### src/rtl/pmt_req_sequencer_pkg.sv
// Shared types and helpers for the request sequencer: FSM states, index width
// derivation and the lowest-set-bit priority rule.
package pmt_req_sequencer_pkg;

  localparam int MAX_WIDTH = 32;

  typedef enum logic [1:0] {
    IDLE,
    ISSUE,
    DONE
  } state_t;

  function automatic int idx_width(input int w);
    return (w > 1) ? $clog2(w) : 1;
  endfunction

  // Two's-complement trick isolates the lowest set bit of v.
  function automatic logic [MAX_WIDTH-1:0] lowest_set(input logic [MAX_WIDTH-1:0] v);
    return v & (~v + MAX_WIDTH'(1));
  endfunction

endpackage

### src/rtl/pmt_req_sequencer_onehot_enc.sv
// One-hot to binary encoder; output is only meaningful for a one-hot or zero input.
module onehot_enc
  import pmt_req_sequencer_pkg::*;
#(
  parameter int DATA_WIDTH = 5,
  parameter int IDX_WIDTH  = idx_width(DATA_WIDTH)
) (
  input  logic [DATA_WIDTH-1:0] onehot,
  output logic [IDX_WIDTH-1:0]  idx
);

  always_comb begin
    idx = '0;
    for (int i = 0; i < DATA_WIDTH; i++) begin
      if (onehot[i]) begin
        idx = idx | IDX_WIDTH'(i);
      end
    end
  end

endmodule

### src/rtl/pmt_req_sequencer.sv
// Latches a request vector and serves its bits lowest-index-first, one grant
// per valid/ready handshake, pulsing o_pmtFinish once the vector is exhausted.
module pmt_req_sequencer
  import pmt_req_sequencer_pkg::*;
#(
  parameter int DATA_WIDTH = 5,
  parameter int IDX_WIDTH  = idx_width(DATA_WIDTH)
) (
  input  logic                  i_clk,
  input  logic                  i_rst,
  input  logic                  i_start,
  input  logic [DATA_WIDTH-1:0] i_req,
  input  logic                  i_flush,
  input  logic                  i_ready,
  output logic                  o_valid,
  output logic [DATA_WIDTH-1:0] o_grant,
  output logic [IDX_WIDTH-1:0]  o_idx,
  output logic                  o_last,
  output logic                  o_busy,
  output logic [IDX_WIDTH:0]    o_cnt,
  output logic                  o_pmtFinish
);

  state_t                state;
  logic [DATA_WIDTH-1:0] pending;
  logic [IDX_WIDTH:0]    cnt;
  logic [MAX_WIDTH-1:0]  low_wide;
  logic [DATA_WIDTH-1:0] low_bit;
  logic                  is_last;

  assign low_wide = lowest_set(MAX_WIDTH'(pending));
  assign low_bit  = low_wide[DATA_WIDTH-1:0];
  assign is_last  = (low_bit == pending);

  generate
    if (DATA_WIDTH < MAX_WIDTH) begin : g_sink
      logic unused_hi;
      assign unused_hi = ^low_wide[MAX_WIDTH-1:DATA_WIDTH];
    end
  endgenerate

  // Outputs decode only registered state and pending, never i_ready or i_req.
  assign o_valid     = (state == ISSUE);
  assign o_grant     = o_valid ? low_bit : '0;
  assign o_last      = o_valid && is_last;
  assign o_busy      = (state != IDLE);
  assign o_pmtFinish = (state == DONE);
  assign o_cnt       = cnt;

  onehot_enc #(
    .DATA_WIDTH(DATA_WIDTH),
    .IDX_WIDTH (IDX_WIDTH)
  ) u_enc (
    .onehot(o_grant),
    .idx   (o_idx)
  );

  // Flush wins over a same-cycle handshake, so that grant is neither retired nor counted.
  always_ff @(posedge i_clk) begin
    if (i_rst) begin
      state   <= IDLE;
      pending <= '0;
      cnt     <= '0;
    end else if (i_flush && state != IDLE) begin
      state   <= IDLE;
      pending <= '0;
    end else begin
      case (state)
        IDLE: begin
          if (i_start) begin
            cnt <= '0;
            if (|i_req) begin
              pending <= i_req;
              state   <= ISSUE;
            end else begin
              state <= DONE;
            end
          end
        end
        ISSUE: begin
          if (i_ready) begin
            pending <= pending & ~low_bit;
            cnt     <= cnt + (IDX_WIDTH + 1)'(1);
            if (is_last) begin
              state <= DONE;
            end
          end
        end
        DONE:    state <= IDLE;
        default: state <= IDLE;
      endcase
    end
  end

endmodule

### config.mk
export PLATFORM = ihp-sg13g2
export DESIGN_NAME = pmt_req_sequencer
export DESIGN_NICKNAME = d
export VERILOG_FILES = /design/src/rtl/pmt_req_sequencer_pkg.sv /design/src/rtl/pmt_req_sequencer_onehot_enc.sv /design/src/rtl/pmt_req_sequencer.sv
export SDC_FILE = /design/constraint.sdc
export NUM_CORES = 1
export LEC_CHECK = 0
export ABC_AREA = 1
export BUFFER_PORTS_ARGS = -buffer_cell sg13g2_buf_2
export CAP_MARGIN = 20
export CORE_AREA = 18 18 81 84
export CTS_CLUSTER_DIAMETER = 150
export CTS_CLUSTER_SIZE = 8
export DETAILED_ROUTE_END_ITERATION = 8
export DIE_AREA = 0 0 99 102
export GPL_TIMING_DRIVEN = 0
export PLACE_DENSITY = 0.59
export SYNTH_ARGS = -nofsm -noshare
export SYNTH_HDL_FRONTEND = slang
export SYNTH_SLANG_ARGS = --single-unit
### constraint.sdc
create_clock -name i_clk -period 2.4 [get_ports i_clk]
set_clock_uncertainty 0.1 [all_clocks]
set_input_delay 0.36 -clock i_clk [delete_from_list [all_inputs] [get_ports i_clk]]
set_output_delay 0.36 -clock i_clk [all_outputs]
set_load 0.01 [all_outputs]
After elaboration in Yosys (flattened, before gate mapping) --
Cells that the tools add are included.
Operators by class: add/subtract/negate cells 2, equality and inequality tests 7, muxes and demuxes 17, bitwise logic cells 5, reduce and logical (&&, ||, !) cells 10
Operators with widths (count):
- 5-bit two-way mux | 4
- 2-bit two-way mux | 6
- 5-bit AND | 2
- 5-bit inverter | 2
- 5-bit one-hot mux with 2 select lines | 1
- 4-bit two-way mux | 2
- 4-bit one-hot mux with 2 select lines | 1
- 4-bit AND reduction | 2
- 2-bit != test (second input constant) | 3
- 5-bit by 1-bit adder with 5-bit output (second input constant) | 1
- 5-bit == test | 1
- 5-bit OR reduction | 1
- 4-bit by 1-bit adder with 4-bit output (second input constant) | 1
- 2-bit one-hot mux with 2 select lines | 1
- 2-bit nonzero test | 2
- 3-bit two-way mux | 1
- 3-bit AND reduction | 1
- 2-bit by 1-bit == test with 1-bit output (second input constant) | 1
- 2-bit == test (second input constant) | 1
- 1-bit logical AND | 2
- 2-bit zero test | 1
- 2-bit by 1-bit != test with 1-bit output (second input constant) | 1
- 2-bit OR reduction | 1
- 1-bit two-way mux | 1
- 1-bit inverter | 1
Word-level totals: flip-flop bits (word level) 11, input port bits 10, output and inout port bits 16, word-level logic and storage cells 44

Logic depth before layout (Yosys ltp) --
Gate-level depths: netlist (run 1).
depth after elaboration 8, depth in mapped cells 8, gate-level depth less buffers 8

By module --
Synthesis (run 1) repeated with hierarchy kept, for this count alone.
Unflattened totals: cells, all modules 116, area total of the unflattened synthesis 1415.2 um2
By module, submodules not included:
- pmt_req_sequencer | times used 1, cells an instance 110, area an instance 1360.8 um2, seq. area each 538.9 um2
- onehot_enc | times used 1, cells an instance 6, area an instance 54.4 um2, seq. area each 0.0 um2

Worst setup path before layout (run 1) --
OpenSTA, ideal clock, no wires.
kind flip-flop to output port, start register state[1], end output port o_idx[0], data arrival time 785 ps, required time 1940 ps, path slack 1155 ps, stages on the path, launching flop included 7, buffers on the path 1, cells stage by stage dfrbpq_1 > inv_4 > nand2_2 > buf_1 > nor3_1 > inv_1 > nand2b_1
Between the ends: elaborated cells on any way between the ends 6, classes of those cells 1 x eq/ne; 5 x mux
RTL lines:
- start: declaration | RTL line pmt_req_sequencer.sv:24 | state_t state;
- start signal: assignment | RTL line pmt_req_sequencer.sv:61 | state <= IDLE;
- start signal: assignment | RTL line pmt_req_sequencer.sv:65 | state <= IDLE;
- start signal: assignment | RTL line pmt_req_sequencer.sv:74 | state <= ISSUE;
- 2-bit by 1-bit == test with 1-bit output | RTL line pmt_req_sequencer.sv:43 | assign o_valid = (state == ISSUE);
- 5-bit two-way mux | RTL line pmt_req_sequencer.sv:44 | assign o_grant = o_valid ? low_bit : '0;
- via o_grant[3] | RTL line pmt_req_sequencer.sv:16 | output logic [DATA_WIDTH-1:0] o_grant,
- 2-bit two-way mux | RTL line pmt_req_sequencer_onehot_enc.sv:15 | if (onehot[i]) begin
- 3-bit two-way mux | RTL line pmt_req_sequencer_onehot_enc.sv:15
- end: declaration | RTL line pmt_req_sequencer.sv:17 | output logic [IDX_WIDTH-1:0] o_idx,
The timed path passes the listed nets, and every way through them passes these cells.

Worst setup path after layout (run 1) --
start register state[1], end output port o_idx[1]
Between the ends: word-level cells in the longest chain between the ends 5
RTL lines (RTL line):
- 2-bit by 1-bit == test with 1-bit output * | pmt_req_sequencer.sv:43
- 5-bit two-way mux * | pmt_req_sequencer.sv:44
- 2-bit two-way mux | pmt_req_sequencer_onehot_enc.sv:15
- 2-bit two-way mux * | pmt_req_sequencer_onehot_enc.sv:15
- 3-bit two-way mux * | pmt_req_sequencer_onehot_enc.sv:15
Mark *: on every way between the ends. The rest lies on a longest branch, timed or not.

==> results of run 1 <==
[worst max-delay path: cells and delay by family, from the launching register on]
family	cells	cell delay, ns
flip-flops	1	0.26
AND/OR/NAND/NOR	3	0.26
buffers and inverters	5	0.47
[sequential cells by signal (all words and copies together), names as in the netlist]
name and flops:
pending 5, o_cnt 4, state 2
[report_power, final]
part | internal [mW] | total [mW] | switching (mW)
logic | 0.0853 | 0.222 | 0.137
registers | 0.291 | 0.314 | 0.0226
clock network | 0.0264 | 0.0703 | 0.0438
total | 0.403 | 0.607 | 0.203
[cell families after synthesis]
kind of cell	share of synthesized area [%]
buffers and inverters	7.12
and+or+nand+nor	41.7
AOI/OAI and AO/OA	12.3
other	0.517
DFF	38.4
[metrics by stage]
step	hold WS (ns)	power, mW	setup slack (ns)
floorplan	0.211	0.468	1.15
global placement	0.205	0.536	1.06
detailed placement	0.207	0.544	0.980
CTS	0.224	0.616	0.755
global route	0.220	0.656	0.664
finish	0.230	0.607	0.782
[synthesized netlist by cell type]
| cell | number |
|---|---|
| nand3_1 | 3 |
| nand2_2 | 3 |
| nor3_2 | 1 |
| nand2b_2 | 1 |
| nor2b_2 | 1 |
| nor2_1 | 9 |
| nor3_1 | 7 |
| nand2_1 | 22 |
| and2_1 | 2 |
| dfrbpq_1 | 11 |
| tiehi | 1 |
| buf_1 | 2 |
| nor2_2 | 6 |
| nand2b_1 | 3 |
| inv_1 | 7 |
| inv_2 | 5 |
| o21ai_1 | 7 |
| a21oi_1 | 12 |
| inv_4 | 1 |
| nor2b_1 | 9 |
[layer usage]
| layer | track usage [%] | share of wire [%] | vias up |
|---|---|---|---|
| Metal1 | - | - | 436 |
| Metal2 | 12.0 | 54 | 313 |
| Metal3 | 6.76 | 41 | 24 |
| Metal4 | 0.141 | 4.9 | 0 |
| Metal5 | 0 | 0 | - |
[cell usage in the layout, fill, tap and decap left out, drive strengths merged]
cell and n:
a21oi 12, and2 2, buf 32, dfrbpq 11, inv 14, nand2 25
nand2b 4, nand3 3, nor2 15, nor2b 10, nor3 8, o21ai 7
tiehi 11
[cell type report]
type / instances / area (µm²) / share of cell area [%]
multi-input combinational: 86 / 757 / 43.3
buffer: 2 / 14.5 / 0.830
tie: 11 / 79.8 / 4.56
sequential: 11 / 539 / 30.8
clock buffer: 3 / 27.2 / 1.56
inverter: 13 / 85.3 / 4.88
clock inverter: 1 / 5.44 / 0.311
timing repair buffer: 27 / 241 / 13.8
[final timing paths]
path         slack [ns]                  start  cells after the start                      end
max reg2reg        1.18  state[1]$_SDFFE_PP0P_                      8  pending[0]$_SDFFE_PP0P_
max                0.78  state[1]$_SDFFE_PP0P_                      8                 o_idx[1]
min                0.23  o_cnt[1]$_SDFFE_PP0P_                      2    o_cnt[1]$_SDFFE_PP0P_
min reg2reg        0.23  o_cnt[1]$_SDFFE_PP0P_                      2    o_cnt[1]$_SDFFE_PP0P_
==> results by group, run 1 <==
Run status
  – Outcome: finished clean

Synth
  – Yosys top cell by area: dfrbpq_1
  – Seq cells post-synth: 11
  – Share of the synthesized area in the top cell type: approximately two fifths
  – Gate Count Post-Synth: 113
  – Synth area leaders: dfrbpq_1 38%, nand2_1 11%, a21oi_1 7.8%
  – Yosys cell types: 20
  – Mapped Area: between 1000 and 1500 µm²
  – Seq/Total Area, Yosys: 38.4%
  – Syn Area/Cell: approximately 12 µm²
  – Synth Warn #: 1

Floorplan
  – Die ar.: 10100 µm²
  – Chip height: slightly above 100 µm
  – Die width: about 100 µm
  – N_taps: 0
  – # rows: 17
  – I/O pin cnt: 26
  – Starting Density: 35.0%
  – Area of the core: 4010 µm²

Placement
  – DP Area: about 1700 µm²
  – Port buffer count: 25
  – Placer Congestion: between 0.4 and 0.5
  – Detail Placement HPWL: between 2000 and 2500 µm
  – Inst Count DP: 150

Global route
  – First-pass GRT wire length: about 5000 µm
  – Pin count of the biggest net entering global routing: 9
  – Total grt overflow: 0
  – Initial antenna violation count: 0
  – Vias in the first global route: roughly 830
  – Tot GR Track Use: between 4 and 5%

Clock tree
  – CTS Root Cell: buf_2
  – CTS Sinks: 11
  – Hold buffer count at CTS: 0
  – Clock Path Buffers: 2
  – Num CTS Buffers: 3
  – CTS clk-pin slew, worst paths: 0.07 ns
  – Worst-Skew Late Latency: around 0.17 ns
  – CTS tree: done
  – Post-CTS Resized: 0
  – H-tree depth: 1
  – Setup repair bufs after CTS: 0

Route
  – Routed via count: roughly 770
  – DRC: 0
  – Metal2 wire length: 1630 µm
  – Overall routed net length: approximately 3000 µm
  – Via/cell ratio: around 5
  – Drt wl/cell: a little under 20 µm
  – DR WL Metal4: ~150 µm
  – Iteration-0 DRC Markers: 56
  – TritonRoute pass-1 iters: 4
  – Routed Antenna Nets: 0
  – WL Metal3: around 1200 µm

Timing
  – Rel. slew slack: 90.7%
  – Pins over their fanout limit: 0
  – Worst slew pin tran: around 0.23 ns
  – RSZ-0062 raised after global routing: false
  – # setup viols final: 0
  – Fin crit period: roughly 1.6 ns
  – Period utilisation layout: 67.4%
  – Sum Neg Setup Slack: 0 ns
  – Max-slew violations: 0
  – Peak Freq: ~620 MHz
  – Hold Fails Final Rpt: 0

Hold path
  – Worst min-delay path category: flip-flop to flip-flop

Finish
  – Util after Layout: between 40 and 50%
  – Layout Cells excl Fill: roughly 150
  – Finished Cell Area: 1750 µm²
  – Fill cells: 282
  – Share of cells above drive strength 1: 29.9%
  – Area growth from synthesis to layout: 24.7%
  – Nets: 165
  – ANT cells: 0

Power
  – LEAKAGE: 143 nW
  – PwrDens: between 300 and 400 nW/µm²
  – Max IR drop VDD: approximately 2200 µV

Critical path
  – CP required: just under 2 ns
  – CP arrival: approximately 1.2 ns
  – Worst-path cell chain: inv_4 > nand2_2 > buf_1 > buf_1 > nor3_1 > inv_1 > nand2_1 > buf_2
  – Critical path type: flip-flop to primary output
  – Slowest-stage cell, CP: dfrbpq_1
  – Slowest stage delay, CP: around 0.26 ns
  – Top cell by count, worst path: buf_1
  – Critical Path Source Type: flip-flop
  – Crit-path max FO: 8
  – CP endpoint kind: primary output

Flow run
  – Max-cap violations: 0
Note: power is estimated with default switching activity, not from simulation.
==> run 2: changes to the inputs <==
- PLACE_DENSITY: 0.59 -> 0.62
- clock period: 2.4 -> 1.3 ns (I/O delays scaled with it)
==> run 2 against run 1 <==
  * Register-to-register slack lost 1.1 ns
  * Clock power is 76% higher
  * Sequential cell count did not move
  * Combinational power up 110%
  * Design area rose by 6.2%
==> results by group, run 2 (same netlist as run 1, synthesis figures left out) <==
Finish
  – Nets: 171 (+3.6%)
  – Util after Layout: 46.3% (+2.7 points)
  – Share of cells above drive strength 1: 36.3% (+6.4 points)
  – Most common cell after layout, fill and taps aside: buf_2
  – Most frequent cells in the layout: 30 x buf_2, 21 x nand2_1, 12 x a21oi_1, 11 x tiehi, 9 x nor2_1
  – Area growth from synthesis to layout: 32.5%
  – ANT cells: 0 (unchanged)
  – Layout Cells excl Fill: 160 (+3.9%)
  – Largest register FFs: 5 (unchanged)
  – Biggest register: pending

Clock tree
  – CTS clk-pin slew, worst paths: 0.07 ns (about the same)
  – CTS Sinks: 11 (unchanged)
  – Worst-Skew Late Latency: 0.17 ns (about the same)
  – CTS Root Cell: buf_2
  – CTS tree: done
  – H-tree depth: 1 (unchanged)
  – Num CTS Buffers: 3 (unchanged)
  – Clock Path Buffers: 2 (unchanged)

Critical path
  – Critical Path Source Type: flip-flop
  – CP endpoint kind: primary output
  – Critical path type: flip-flop to primary output
  – Crit-path max FO: 8 (unchanged)
  – Worst reg2reg path endpoint: pending[2]$_SDFFE_PP0P_
  – Slowest stage delay, CP: 0.21 ns (-0.05 ns)
  – Worst R2R Path Depth: 9 (+1)
  – CP arrival: 0.92 ns (-0.24 ns)
  – Reg-to-reg slack, setup: 0.12 ns (-1.06 ns)
  – CP required: 1.00 ns (-0.94 ns)
  – Slowest-stage cell, CP: dfrbpq_2
  – Top cell by count, worst path: buf_8
  – Worst r2r src: state[1]$_SDFFE_PP0P_
  – Worst-path cell chain: inv_4 > nand2_2 > buf_8 > buf_8 > nor3_2 > inv_2 > nand2_1 > buf_2

Timing
  – Worst slew pin tran: 0.202 ns (-0.0307 ns)
  – Sum Neg Setup Slack: 0 ns (unchanged)
  – Pins over their fanout limit: 0 (unchanged)
  – Period utilisation layout: between 90% and 100%
  – Max-slew violations: 0 (unchanged)
  – # setup viols final: 0 (unchanged)
  – Setup ws final: 0.0811 ns (-0.701 ns)
  – RSZ-0062 raised after global routing: true
  – Fin crit period: 1.22 ns
  – Peak Freq: a little over 800 MHz
  – Rel. slew slack: 92.0% (+1.2 points)
  – Hold Fails Final Rpt: 0 (unchanged)

Power
  – PwrDens: 635 nW/µm² (+83%)
  – LEAKAGE: 139 nW (-3.0%)
  – Max IR drop VDD: 4730 µV (+120%)

Global route
  – Metal2 Usage GRT: 11.6% (-0.42 points)
  – Total grt overflow: 0 (unchanged)
  – Initial antenna violation count: 0 (unchanged)
  – Vias in the first global route: 795 (-3.8%)
  – Grt peak-use layer: Metal2
  – Tot GR Track Use: 4.15% (-0.45 points)
  – GRT Metal3 Usage: 5.61% (-1.2 points)
  – GR Util Metal4: 0% (-0.14 points)
  – First-pass GRT wire length: 4600 µm (-8.7%)
  – Pin count of the biggest net entering global routing: 9 (unchanged)

Route
  – Drt wl/cell: 18.3 µm (-6.0%)
  – TritonRoute pass-1 iters: 4 (unchanged)
  – Routed Antenna Nets: 0 (unchanged)
  – Routed via count: 773 (unchanged)
  – Overall routed net length: 2930 µm (-2.3%)
  – DRC: 0 (unchanged)
  – Iteration-0 DRC Markers: 41 (-27%)
  – Via/cell ratio: 4.83 (-3.8%)

Hold path
  – Worst min-delay path category: input port to flip-flop
  – Worst hold start: i_rst
  – Min-Delay Path Depth: 2 (unchanged)
  – Hold endpoint: o_cnt[3]$_SDFFE_PP0P_

Floorplan
  – I/O pin cnt: 26 (unchanged)
  – # rows: 17 (unchanged)
  – Chip height: 102 µm (unchanged)
  – N_taps: 0 (unchanged)
  – Area of the core: 4010 µm² (unchanged)
  – Die width: 99 µm (unchanged)
  – Starting Density: 35.0% (unchanged)
  – Die ar.: 10100 µm² (unchanged)

Placement
  – Setup WS pre-CTS: 0.0180 ns (-0.962 ns)
  – Inst Count DP: 150 (unchanged)
  – Placer Congestion: 0.491 (+3.7%)
  – Port buffer count: 25 (unchanged)
  – Detail Placement HPWL: 2360 µm (-3.2%)

Run status
  – Outcome: finished clean

Flow run
  – Max-cap violations: 0 (unchanged)
run 2: layout make-up:
class	instances	area [µm²]
Sequential cell	11	544
Multi-Input combinational cell	86	778
Timing Repair Buffer	33	305
Fill cell	276	2150
Clock buffer	3	27.2
Inverter	13	87.1
Tie cell	11	79.8
Buffer	2	30.8
Clock inverter	1	5.44
run 2: power breakdown:
| group | switching (mW) | internal [mW] |
|---|---|---|
| combinational | 0.274 | 0.202 |
| sequential | 0.0366 | 0.543 |
| clock | 0.0756 | 0.0486 |
| total | 0.387 | 0.794 |
run 2: how the worst max path moves through the flow:
stage                            start        to  cells past startpoint  slack (ns)
2_1_floorplan    state[1]$_SDFFE_PP0P_  o_idx[0]                      6        0.22
4_1_cts          state[0]$_SDFFE_PP0P_  o_idx[1]                      7        0.01
6_report         state[1]$_SDFFE_PP0P_  o_idx[1]                      8        0.08
3_3_place_gp     state[1]$_SDFFE_PP0P_  o_idx[0]                      7        0.13
3_5_place_dp     state[1]$_SDFFE_PP0P_  o_idx[1]                      8        0.02
5_1_grt        pending[0]$_SDFFE_PP0P_    o_last                      6       -0.02
run 2: routing by layer:
metal   share of wire, %  wire, µm
Metal5                 0         0
Metal4               1.3        39
Metal3                37      1090
Metal2                61      1790
run 2: critical path: cells and delay by family (launching register included):
kind / cells / cell delay (ns)
buffers and inverters: 5 / 0.34
AND/OR/NAND/NOR: 3 / 0.20
flip-flops: 1 / 0.21
run 2: repair_timing:
action	in CTS	in global routing
setup buffers	1	5
pin swaps	0	2
setup endpoints to repair	7	11
gates resized for setup	7	8
hold buffers	0	0
run 2: per-stage QoR:
stage	total power [mW]	area (µm²)	hold slack [ns]
3_5_place_dp	0.999	1720	0.206
5_1_grt	1.26	1860	0.0651
4_1_cts	1.14	1780	0.0757
2_1_floorplan	0.864	1480	0.148
6_report	1.18	1860	0.0772
3_3_place_gp	0.984	1700	0.202
